`src/rtl/program_loader.sv`:
```
// program_loader: writer side of the CPU instruction-memory interface.
//
// Takes a host byte stream made of a header byte N (instruction count, 0 means 256)
// followed by 4*N instruction bytes. Each group of 4 bytes is packed little-endian
// into one 32-bit word {dest, arg2, arg1, opcode} and written to program RAM at
// consecutive addresses starting at START_ADDR. The CPU is held in reset
// (cpu_run = 0) until the load completes.
//
// Optional feature, macro PROGRAM_LOADER_CHECKSUM_EN: after the last word, one
// trailer byte is accepted. It must equal the XOR of the header and all
// instruction bytes. On a mismatch the loader parks in an error state, with error
// set and the CPU still held, until reload or rst. With the macro undefined,
// error is tied to 0.
//
// Ports:
//   clk        system clock, rising edge
//   rst        asynchronous reset, active low
//   in_valid   host byte valid
//   in_ready   loader can take a byte (combinational from state and reload)
//   in_data    host byte
//   reload     synchronous restart of the load sequence
//   mem_we     program RAM write strobe, one cycle per word
//   mem_addr   program RAM write address
//   mem_wdata  packed instruction word, opcode in [7:0]
//   cpu_run    0 holds the CPU in reset, 1 releases it
//   done       one-cycle pulse when the load completes
//   error      sticky checksum failure
module program_loader #(
  parameter int unsigned ADDR_WIDTH = 8,
  parameter int unsigned START_ADDR = 0
) (
  input  logic                  clk,
  input  logic                  rst,
  input  logic                  in_valid,
  output logic                  in_ready,
  input  logic [7:0]            in_data,
  input  logic                  reload,
  output logic                  mem_we,
  output logic [ADDR_WIDTH-1:0] mem_addr,
  output logic [31:0]           mem_wdata,
  output logic                  cpu_run,
  output logic                  done,
  output logic                  error
);

  localparam logic [ADDR_WIDTH-1:0] StartAddr = ADDR_WIDTH'(START_ADDR);

  typedef enum logic [2:0] {
    StIdle,
    StLoad,
    StWrite,
    StDone,
    StCheck,
    StError
  } state_e;

  state_e                state_q, state_d;
  logic [1:0]            idx_q, idx_d;
  logic [ADDR_WIDTH-1:0] addr_q, addr_d;
  // Nine bits so a header of 0 can stand for 256 instructions.
  logic [8:0]            remaining_q, remaining_d;
  logic [31:0]           wdata_q, wdata_d;
  logic                  cpu_run_q, done_q;
  logic                  accept;

`ifdef PROGRAM_LOADER_CHECKSUM_EN
  logic [7:0]            csum_q, csum_d;
  logic                  error_q;
`endif

  always_comb begin
    in_ready = 1'b0;
    unique case (state_q)
      StIdle, StLoad: in_ready = !reload;
`ifdef PROGRAM_LOADER_CHECKSUM_EN
      StCheck:        in_ready = !reload;
`endif
      default:        in_ready = 1'b0;
    endcase
  end

  assign accept = in_valid && in_ready;

  always_comb begin
    state_d     = state_q;
    idx_d       = idx_q;
    addr_d      = addr_q;
    remaining_d = remaining_q;
    wdata_d     = wdata_q;
`ifdef PROGRAM_LOADER_CHECKSUM_EN
    csum_d      = csum_q;
`endif

    unique case (state_q)
      StIdle: begin
        if (accept) begin
          remaining_d = (in_data == 8'd0) ? 9'd256 : {1'b0, in_data};
          idx_d       = 2'd0;
          state_d     = StLoad;
`ifdef PROGRAM_LOADER_CHECKSUM_EN
          csum_d      = in_data;
`endif
        end
      end
      StLoad: begin
        if (accept) begin
          wdata_d[{idx_q, 3'b000} +: 8] = in_data;
          idx_d = idx_q + 2'd1;
          if (idx_q == 2'd3) state_d = StWrite;
`ifdef PROGRAM_LOADER_CHECKSUM_EN
          csum_d = csum_q ^ in_data;
`endif
        end
      end
      StWrite: begin
        addr_d      = addr_q + 1'b1;
        remaining_d = remaining_q - 9'd1;
        if (remaining_q == 9'd1) begin
`ifdef PROGRAM_LOADER_CHECKSUM_EN
          state_d = StCheck;
`else
          state_d = StDone;
`endif
        end else begin
          state_d = StLoad;
        end
      end
`ifdef PROGRAM_LOADER_CHECKSUM_EN
      StCheck: begin
        if (accept) state_d = (in_data == csum_q) ? StDone : StError;
      end
`endif
      default: ;
    endcase

    // Restart wins over everything else; partial words are discarded.
    if (reload && (state_q != StIdle)) begin
      state_d     = StIdle;
      idx_d       = 2'd0;
      addr_d      = StartAddr;
      remaining_d = 9'd0;
      wdata_d     = 32'd0;
`ifdef PROGRAM_LOADER_CHECKSUM_EN
      csum_d      = 8'd0;
`endif
    end
  end

  always_ff @(posedge clk or negedge rst) begin
    if (!rst) begin
      state_q     <= StIdle;
      idx_q       <= 2'd0;
      addr_q      <= StartAddr;
      remaining_q <= 9'd0;
      wdata_q     <= 32'd0;
      cpu_run_q   <= 1'b0;
      done_q      <= 1'b0;
    end else begin
      state_q     <= state_d;
      idx_q       <= idx_d;
      addr_q      <= addr_d;
      remaining_q <= remaining_d;
      wdata_q     <= wdata_d;
      // Registered from next state so cpu_run is glitch-free and tracks StDone exactly.
      cpu_run_q   <= (state_d == StDone);
      done_q      <= (state_d == StDone) && (state_q != StDone);
    end
  end

`ifdef PROGRAM_LOADER_CHECKSUM_EN
  always_ff @(posedge clk or negedge rst) begin
    if (!rst) begin
      csum_q  <= 8'd0;
      error_q <= 1'b0;
    end else begin
      csum_q  <= csum_d;
      error_q <= (state_d == StError);
    end
  end
  assign error = error_q;
`else
  assign error = 1'b0;
`endif

  assign mem_we    = (state_q == StWrite);
  assign mem_addr  = addr_q;
  assign mem_wdata = wdata_q;
  assign cpu_run   = cpu_run_q;
  assign done      = done_q;

endmodule

```
`config.mk`:
```
export PLATFORM = asap7
export DESIGN_NAME = program_loader
export DESIGN_NICKNAME = d
export VERILOG_FILES = /design/src/rtl/program_loader.sv
export SDC_FILE = /design/constraint.sdc
export NUM_CORES = 1
export LEC_CHECK = 0
export BUFFER_PORTS_ARGS = -buffer_cell BUFx4_ASAP7_75t_R
export CORE_MARGIN = 1
export CORE_UTILIZATION = 36
export CORNER = BC
export CTS_BUF_LIST = BUFx16f_ASAP7_75t_R
export DETAILED_ROUTE_END_ITERATION = 7
export PLACE_DENSITY = 0.58
export SYNTH_ARGS = -nofsm -noshare
export SYNTH_HDL_FRONTEND = slang
export SYNTH_SLANG_ARGS = --single-unit
```
`constraint.sdc`:
```
# times in ps, capacitances in fF
create_clock -name clk -period 340 [get_ports clk]
set_input_delay 17 -clock clk [delete_from_list [all_inputs] [get_ports clk]]
set_output_delay 17 -clock clk [all_outputs]
set_load 10 [all_outputs]
```
==> results of run 1 <==
==> final cells by class <==
class / instances / share of cell area (%)
Multi-Input combinational cell: 178 / 32.9
Clock buffer: 5 / 2.95
Tap cell: 80 / 4.29
Sequential cell: 56 / 39.0
Timing Repair Buffer: 56 / 10.5
Inverter: 59 / 4.82
Tie cell: 57 / 4.58
Clock inverter: 3 / 0.938
==> kinds of logic after synthesis <==
group	count (synthesis)	synth area share (%)
DFF	56	48.2
other	2	0.199
xor gates and xnor gates	1	0.364
buffers and inverters	78	10.9
and+or+nand+nor	93	19.9
AOI/OAI and AO/OA	84	20.5
==> sequential cells by signal, summed over array words and instances, names as in the netlist <==
name         cells
mem_wdata       32
mem_addr         8
state_q          3
cpu_run          1
idx_q            2
remaining_q      9
done             1
==> power by group through the flow <==
| stage | clock network, W | logic, W | registers, W |
|---|---|---|---|
| after global placement | 0 | 0.000166 | 0.000210 |
| after floorplan | 0 | 0.000128 | 0.000207 |
| after CTS | 0.000248 | 0.000167 | 0.000207 |
| after detailed placement | 0 | 0.000166 | 0.000210 |
| final | 0.000246 | 0.000166 | 0.000207 |
| after global routing | 0.000256 | 0.000173 | 0.000209 |
==> layout by cell type (no fill, tap or decap), drive strengths merged <==
cell type  Yosys  final
CKINVDC        0      1
BUF           19     61
AND4           5      5
NOR2           4      4
OR3            7      7
AND2          11     11
XNOR2          1      1
OAI21          8      8
TIELO          1      1
OR2            3      3
NAND2         41     41
AO21          26     26
OR4            4      4
AO32           5      5
OA21           4      4
AND3          10     10
TIEHI          1     56
AO22           2      2
DFFASRHQN     56     56
INV           59     61
OR5            5      5
OA211         35     35
AOI21          4      4
AND5           3      3
==> worst max-delay path by stage <==
stage | to | slack [ps]
floorplan | mem_wdata[21] | 156
global placement | cpu_run | 111
detailed placement | cpu_run | 110
CTS | cpu_run | 107
global route | state_q[0] | 100
finish | state_q[0] | 104
==> per-stage QoR <==
stage          utilization (%)  instance area, sq um
2_1_floorplan                -                  46.5
3_3_place_gp              44.0                  52.3
3_5_place_dp              44.0                  52.3
4_1_cts                   45.7                  54.4
5_1_grt                   45.7                  54.4
6_report                  45.7                  54.4
==> layer usage <==
metal | vias to the layer above | GRT usage [%]
M1 | 1192 | -
M2 | 1849 | 15.8
M3 | 179 | 12.6
M4 | 33 | 2.12
M5 | 0 | 1.89
M6 | 0 | 0
M7 | - | 0
==> flow_summary.ini, run 1 <==
[routing]
vias = 3253
drtIter0Drc = 89
drcViolationCount = 0
wl_m2_um = 371
wl_um = 909
wl_m4_um = 85
routed_via_density = 6.59
detail-route-antenna-nets = 0
routed.top_layer = M5
wl_m3_um = 425
avgRoutedWirePerCell_um = 1.84
drt-pass1-iter-count = 3

[clock_network]
root_buffer = BUFx16f
cts_setup_buffers = 0
cts_hold_buf = 0
cts_resized = 0
cts_max_path_buffers = 2
clkLatencyLatePin_ps = 34
path_clk_slew_ps = 14
cts.sinks = 56
cts_tree = done
h-tree-depth = 2
numCtsBuffers = 5

[floorplanning]
die_x_um = 13.1
dieArea_sq_um = 171
ioPinCount = 57
rows = 40
core_sq_um = 119
die_h_um = 13.1
floorplan.initialDensity_pct = 37.0

[placement]
place_worst_setup_slack_ps = 110
place_inst = 486
dp_hpwl_um = 627
io_buffers = 55
gp_congestion = 0.520

[power_and_ir_drop]
combPwrFrac_pct = 26.8
p_int_w = 0.000392
switching_power_w = 0.000227
switching_share_pct = 36.6
vdd_drop_max_v = 0.00608
power.leakage_nw = 26.5
p_clk_share_pct = 39.7
seq_power_share_pct = 33.5
power_density_mw_per_mm2 = 11400
p_total_w = 0.000619

[yosys]
synth_area_per_cell_sq_um = 0.140
synthesis.instances = 314
async_flop_share_pct = 100
synth_area_sq_um = 44.1
yosysTopAreaCellShare_pct = 48.2
yosys-top-cells-count = 57 x INVx1, 56 x DFFASRHQNx1, 38 x NAND2x1, 35 x OA211x2, 26 x AO21x1
yosys_warnings = 1
seq_area_frac_synth_pct = 48.2
yosysMostFrequentCell = INVx1
synth.largest_area_cell = DFFASRHQNx1
ys_ff_latch = 56
yosysUniqueCellTypes = 33
synth_flop_cell = DFFASRHQNx1
synthTopCellsByArea = DFFASRHQNx1 48%, OA211x2 9.3%, NAND2x1 7.5%, INVx1 5.7%, AO21x1 5.2%

[final_layout]
drive_above_1_share_pct = 30.2
multiInputGateArea_sq_um = 17.9
nNetsFinal = 425
instances_no_fill = 494
syn_to_final_growth_pct = 23.5
diodes = 0
regArea_sq_um = 21.2
fill_cells = 649

[worst_setup_path]
end_kind = flop
r2r_end = state_q[0]
ff2ff_setup_slack_ps = 104
critPathRequiredTime_ps = 368
crit_fanout = 18
crit_family = simple AND/OR/NAND/NOR gates
r2r.worst_path.cells = 4
critPathLaunchType = flop
cp.arrival_ps = 264
critPathMaxStageDelay_ps = 76
slowest_stage = OR5x1
startpoint = state_q[1]
path_depth = 4
path_cells = NAND2x2, OR5x1, OA211x2, OA21x2
worstReg2RegStart = state_q[1]
crit_buf_inv = 0
crit_type = flop to flop

[outcome]
status = complete, no violations

[timing]
drv_slew = 0
clock.fmax_ghz = 4.24
layout_min_cycle_time_ps = 236
holdWs_ps = 2.23
period_share_pct = 69.4
rsz0062_at_grt = false
slew_headroom_pct = 64.5
fin_ws_ps = 104
hold_viol_final = 0
finalSetupViolCount = 0
fin_setup_tns_ps = 0
fin_worst_skew_ps = 3.59
tightest_slew_ps = 113

[hold_path]
hold_class = primary input to async pin

[global_routing]
grt_pass1_wl_um = 1440
grt_pass1_vias = 2936
grt_max_degree = 57
grtUsageTotal_pct = 6.59
gr-total-overflow = 0

[job]
cap_violations = 0
Power figures use the tool's default switching activity.
==> inputs of run 2 (changes only) <==
--- a/config.mk
+++ b/config.mk
@@ -5,6 +5,7 @@
 export SDC_FILE = /design/constraint.sdc
 export NUM_CORES = 1
 export LEC_CHECK = 0
+export ABC_AREA = 1
 export BUFFER_PORTS_ARGS = -buffer_cell BUFx4_ASAP7_75t_R
 export CORE_MARGIN = 1
 export CORE_UTILIZATION = 36
==> constraint.sdc (replaced) <==
# times in ps, capacitances in fF
create_clock -name clk -period 240 [get_ports clk]
set_input_delay 12 -clock clk [delete_from_list [all_inputs] [get_ports clk]]
set_output_delay 12 -clock clk [all_outputs]
set_load 10 [all_outputs]
==> run 2 against run 1 <==
Synthesized cell count shrank 8.9%. Hold slack lost 0.36 ps. Via count shrank 13%. Clock power grew 35%. Global-route usage shrank 0.37 points. Worst setup slack lost 64 ps. Wire length shrank 8.5%. Largest cell class unchanged. Largest power group is now combinational logic.
==> flow_summary.ini, run 2 <==
[outcome]
status = complete, no violations

[floorplanning]
rows = 40
die_h_um = 13.1
die_x_um = 13.1
floorplan.initialDensity_pct = 37.1
ioPinCount = 57
dieArea_sq_um = 172
core_sq_um = 120

[hold_path]
holdPathEnd = remaining_q[6]
min_path_cells = 3
hp-start = in_data[6]
hold_class = primary input to flop

[power_and_ir_drop]
p_int_w = 0.000791
switching_share_pct = 47.1
power_density_mw_per_mm2 = 26600
switching_power_w = 0.000704
p_clk_share_pct = 22.2
seq_power_share_pct = 29.9
vdd_drop_max_v = 0.0130
power.leakage_nw = 26.6
combPwrFrac_pct = 47.8
p_total_w = 0.00150

[yosys]
seq_area_frac_synth_pct = 47.8
yosysTopAreaCellShare_pct = 47.8
synth_flop_cell = DFFASRHQNx1
yosys_warnings = 1
synthTopCellsByArea = DFFASRHQNx1 48%, OAI22x1 11%, INVx1 5.5%, NAND2x2 4.6%, OAI21x1 4.2%
synth_area_sq_um = 44.4
yosysUniqueCellTypes = 37
yosys-top-cells-count = 56 x DFFASRHQNx1, 56 x INVx1, 33 x OAI22x1, 16 x OAI21x1, 15 x NAND2x1
synth.largest_area_cell = DFFASRHQNx1
synth_area_per_cell_sq_um = 0.155
ys_ff_latch = 56
async_flop_share_pct = 100
synthesis.instances = 286

[worst_setup_path]
crit_type = flop to flop
ff2ff_setup_slack_ps = 40
critPathLaunchType = flop
cp.arrival_ps = 217
r2r.worst_path.cells = 7
r2r_end = mem_wdata[25]
worstReg2RegStart = state_q[2]
critPathRequiredTime_ps = 257
crit_fanout = 18
end_kind = flop

[placement]
dp_hpwl_um = 659
place_worst_setup_slack_ps = 43.6
placed_area_sq_um = 54.1
gp_congestion = 0.504
io_buffers = 55

[timing]
period_share_pct = 83.3
slew_headroom_pct = 65.1
clock.fmax_ghz = 5.00
fin_setup_tns_ps = 0
fin_worst_skew_ps = 2.90
finalSetupViolCount = 0
tightest_slew_ps = 112
rsz0062_at_grt = false
hold_viol_final = 0
drv_slew = 0
layout_min_cycle_time_ps = 200
fin_ws_ps = 40.0

[routing]
wl_m4_um = 67
avgRoutedWirePerCell_um = 1.72
drcViolationCount = 0
vias = 2845
detail-route-antenna-nets = 0
wl_m3_um = 411
drt-pass1-iter-count = 3
routed_via_density = 5.89
drtIter0Drc = 80
wl_m2_um = 329
wl_um = 832

[job]
cap_violations = 0

[global_routing]
grt_pass1_vias = 2802
grt_pass1_wl_um = 1360
grt_max_degree = 57
grtUsageTotal_pct = 6.23
gr-total-overflow = 0

[final_layout]
syn_to_final_growth_pct = 26.5
nNetsFinal = 414
design_area_sq_um = 56.1
largest_reg_flops = 32
diodes = 0
layout_common_cells = 56 x INVx1, 56 x DFFASRHQNx1, 56 x TIEHIx1, 55 x BUFx4, 33 x OAI22x1
drive_above_1_share_pct = 27.5

[clock_network]
cts_setup_buffers = 0
cts.sinks = 56
path_clk_slew_ps = 11
clkLatencyLatePin_ps = 34
h-tree-depth = 2
root_buffer = BUFx16f
numCtsBuffers = 5
cts_tree = done
cts_resized = 0
cts_max_path_buffers = 2
run 2: cell types whose count changed after synthesis, sizes merged, moves of 8 or more:
cell,delta
OA211,-35
OAI22,+33
AO21,-15
BUF,-12
NAND2,-12
NOR2,+11
OAI21,+8
run 2: metrics by stage:
stage / util [%] / std cells / hold WS (ps)
after floorplan: - / 341 / -4.90
after global placement: 45.2 / 472 / 27.4
after detailed placement: 45.2 / 472 / 26.4
after CTS: 46.9 / 482 / 0.175
after global routing: 46.9 / 483 / 1.02
final: 46.9 / 483 / 1.87
run 2: power groups by stage:
stage,clock [W],sequential (W),combinational (W)
2_1_floorplan,0,0.000435,0.000606
3_3_place_gp,0,0.000454,0.000716
3_5_place_dp,0,0.000454,0.000720
4_1_cts,0.000336,0.000449,0.000721
5_1_grt,0.000345,0.000454,0.000744
6_report,0.000332,0.000447,0.000715
run 2: critical path: stages, from the launching register on:
cell	delay, ps
DFFASRHQNx1	54
NAND2x2	15
INVx4	9
NAND2x2	11
AND2x4	25
INVx8	15
NAND2x1	26
OAI22x1	17
run 2: what timing repair did:
| action | 4_1_cts | 5_1_grt |
|---|---|---|
| hold buffers | 2 | 1 |
| endpoints found under the setup margin | 0 | 0 |
| endpoints found under the hold margin | 3 | 1 |
run 2: how the worst max path moves through the flow:
stage	from	end	slack [ps]	depth (start not counted)
after floorplan	mem_addr[1]	mem_addr[7]	53	6
after global placement	state_q[2]	mem_wdata[25]	46	7
after detailed placement	state_q[1]	remaining_q[7]	44	5
after CTS	state_q[1]	mem_we	41	3
after global routing	state_q[0]	mem_we	34	4
final	state_q[2]	mem_wdata[25]	40	7
run 2: area by class of cell:
type	count	area (sq um)
Fill cell	650	63.4
Sequential cell	56	21.2
Multi-Input combinational cell	161	19.3
Timing Repair Buffer	61	6.09
Inverter	60	2.81
Tie cell	57	2.49
Tap cell	80	2.33
Clock buffer	5	1.60
Clock inverter	3	0.219
run 2: cell families (layout without fill, tap and decap cells):
| logic type | after synthesis | count (layout) | share of synthesized area (%) |
|---|---|---|---|
| simple gates | 81 | 81 | 20.7 |
| buf+inv | 67 | 129 | 8.38 |
| xor+xnor | 3 | 3 | 1.08 |
| compound gates | 77 | 77 | 21.8 |
| other cells | 2 | 57 | 0.197 |
| flops | 56 | 56 | 47.8 |
run 2: per-layer routing:
layer	share of wire (%)	vias to the layer above	GRT usage, %
M4	8.1	32	2.27
M7	0	-	0
M2	40	1590	13.9
M5	2.9	0	1.64
M3	49	109	12.7
M6	0	0	0
M1	-	1114	-
==> inputs of run 3 (changes only) <==
==> constraint.sdc (replaced) <==
# times in ps, capacitances in fF
create_clock -name clk -period 194 [get_ports clk]
set_input_delay 9.7 -clock clk [delete_from_list [all_inputs] [get_ports clk]]
set_output_delay 9.7 -clock clk [all_outputs]
set_load 10 [all_outputs]
==> run 3 against run 2 <==
Non-clock buffer count up 17. Global-route usage up 0.27 points. First-iteration DRC count down 21%. Register-to-register slack worse by 34 ps. Power up 27%. Wire length up 5.5%. Clock power up 19%. Sequential power up 19%. Combinational power up 36%. Critical path depth unchanged.
==> flow_summary.ini, run 3 (synthesis results as in run 2) <==
[routing]
vias = 2930
avgRoutedWirePerCell_um = 1.76
drtIter0Drc = 63
wl_um = 878
routed_via_density = 5.87
detail-route-antenna-nets = 0
drcViolationCount = 0
drt-pass1-iter-count = 3

[timing]
layout_min_cycle_time_ps = 188
holdWs_ps = 0.720
hold_viol_final = 0
finalSetupViolCount = 0
period_share_pct = 96.9
fin_setup_tns_ps = 0
slew_headroom_pct = 64.2
clock.fmax_ghz = 5.32
tightest_slew_ps = 115
fin_worst_skew_ps = 2.79
drv_slew = 0
rsz0062_at_grt = false

[worst_setup_path]
cpMostUsedCell = NAND2x2
critPathMaxStageDelay_ps = 52
crit_type = flop to flop
cp.arrival_ps = 216
startpoint = state_q[0]
end_kind = flop
slowest_stage = DFFASRHQNx1
critPathRequiredTime_ps = 222
ff2ff_setup_slack_ps = 6
critPathLaunchType = flop
path_cells = NAND2x2, INVx4, NAND2x2, AND2x4, BUFx3, NOR2x2, AO22x1
worstReg2RegStart = state_q[0]
crit_fanout = 9
crit_buf_inv = 2
crit_family = simple AND/OR/NAND/NOR gates

[hold_path]
hp-start = in_data[7]
hold_class = primary input to flop

[job]
cap_violations = 0

[placement]
gp_congestion = 0.506
io_buffers = 55
dp_hpwl_um = 671

[floorplanning]
ioPinCount = 57
die_x_um = 13.1
core_sq_um = 120
floorplan.initialDensity_pct = 37.1
rows = 40
die_h_um = 13.1
dieArea_sq_um = 172

[power_and_ir_drop]
power.leakage_nw = 28.7
vdd_drop_max_v = 0.0142
p_total_w = 0.00190
power_density_mw_per_mm2 = 33000

[final_layout]
nNetsFinal = 432
syn_to_final_growth_pct = 30.0
utilization_pct = 48.3
largest_reg_flops = 32
layout_common_cells = 56 x INVx1, 56 x DFFASRHQNx1, 56 x TIEHIx1, 55 x BUFx4, 33 x OAI22x1
fill_cells = 626
diodes = 0
drive_above_1_share_pct = 30.3

[clock_network]
h-tree-depth = 2
clkLatencyLatePin_ps = 33
cts_tree = done
cts.sinks = 56
cts_max_path_buffers = 2
path_clk_slew_ps = 11
numCtsBuffers = 5
root_buffer = BUFx16f

[global_routing]
grt_max_degree = 57
gr-total-overflow = 0
grtUsageTotal_pct = 6.49
grt_pass1_vias = 2806
grt_pass1_wl_um = 1420

[outcome]
status = complete, no violations
run 3: cell count changes in the layout (fill, tap and decap cells not counted), sizes merged:
cell	change
INV	-1
BUF	+17
run 3: worst min-delay path, stage by stage:
cell and delay [ps]:
BUFx4 17, OAI21x1 10, OAI21x1 7
run 3: repair_timing:
item	CTS	global route
setup buffers	3	5
setup endpoints to repair	7	29
hold endpoints to repair	9	0
resized for setup	0	1
hold buffers	3	0
pin swaps	0	8
cloned	0	1
run 3: final cells by class:
cell class                      count  area, sq um  share of cell area [%]
Clock buffer                        5         1.60                    2.78
Clock inverter                      1       0.0729                   0.126
Inverter                           60         2.81                    4.88
Multi-Input combinational cell    161         19.3                    33.5
Sequential cell                    56         21.2                    36.8
Tap cell                           80         2.33                    4.04
Tie cell                           57         2.49                    4.32
Timing Repair Buffer               78         7.73                    13.4
Timing Repair inverter              1       0.0875                   0.152
run 3: per-layer routing:
layer,up-vias,global-route usage [%],wire length (um)
M5,0,1.59,27
M3,125,13.0,433
M6,0,0,0
M2,1626,15.0,345
M4,31,2.35,73
M7,-,0,0
M1,1148,-,-
run 3: report_power, final:
part | total (W) | switching (W) | internal, W
sequential | 0.000534 | 0.0000931 | 0.000441
combinational | 0.000974 | 0.000629 | 0.000345
clock | 0.000394 | 0.000156 | 0.000238
run 3: metrics by stage:
step	worst slack (ps)	cell area [sq um]	std cells
finish	5.97	57.7	499
global route	0.00237	57.7	499
CTS	2.84	57.1	493
detailed placement	1.21	54.9	481
global placement	5.07	54.9	481
floorplan	7.50	46.8	341
run 3: final timing paths:
check / end / depth (start not counted)
setup / recovery: remaining_q[0] / 7
hold / removal: remaining_q[7] / 3
setup reg to reg: remaining_q[0] / 7
hold reg to reg: mem_wdata[10] / 1
max in group asynchronous: remaining_q[2] / 2
min in group asynchronous: mem_wdata[22] / 2
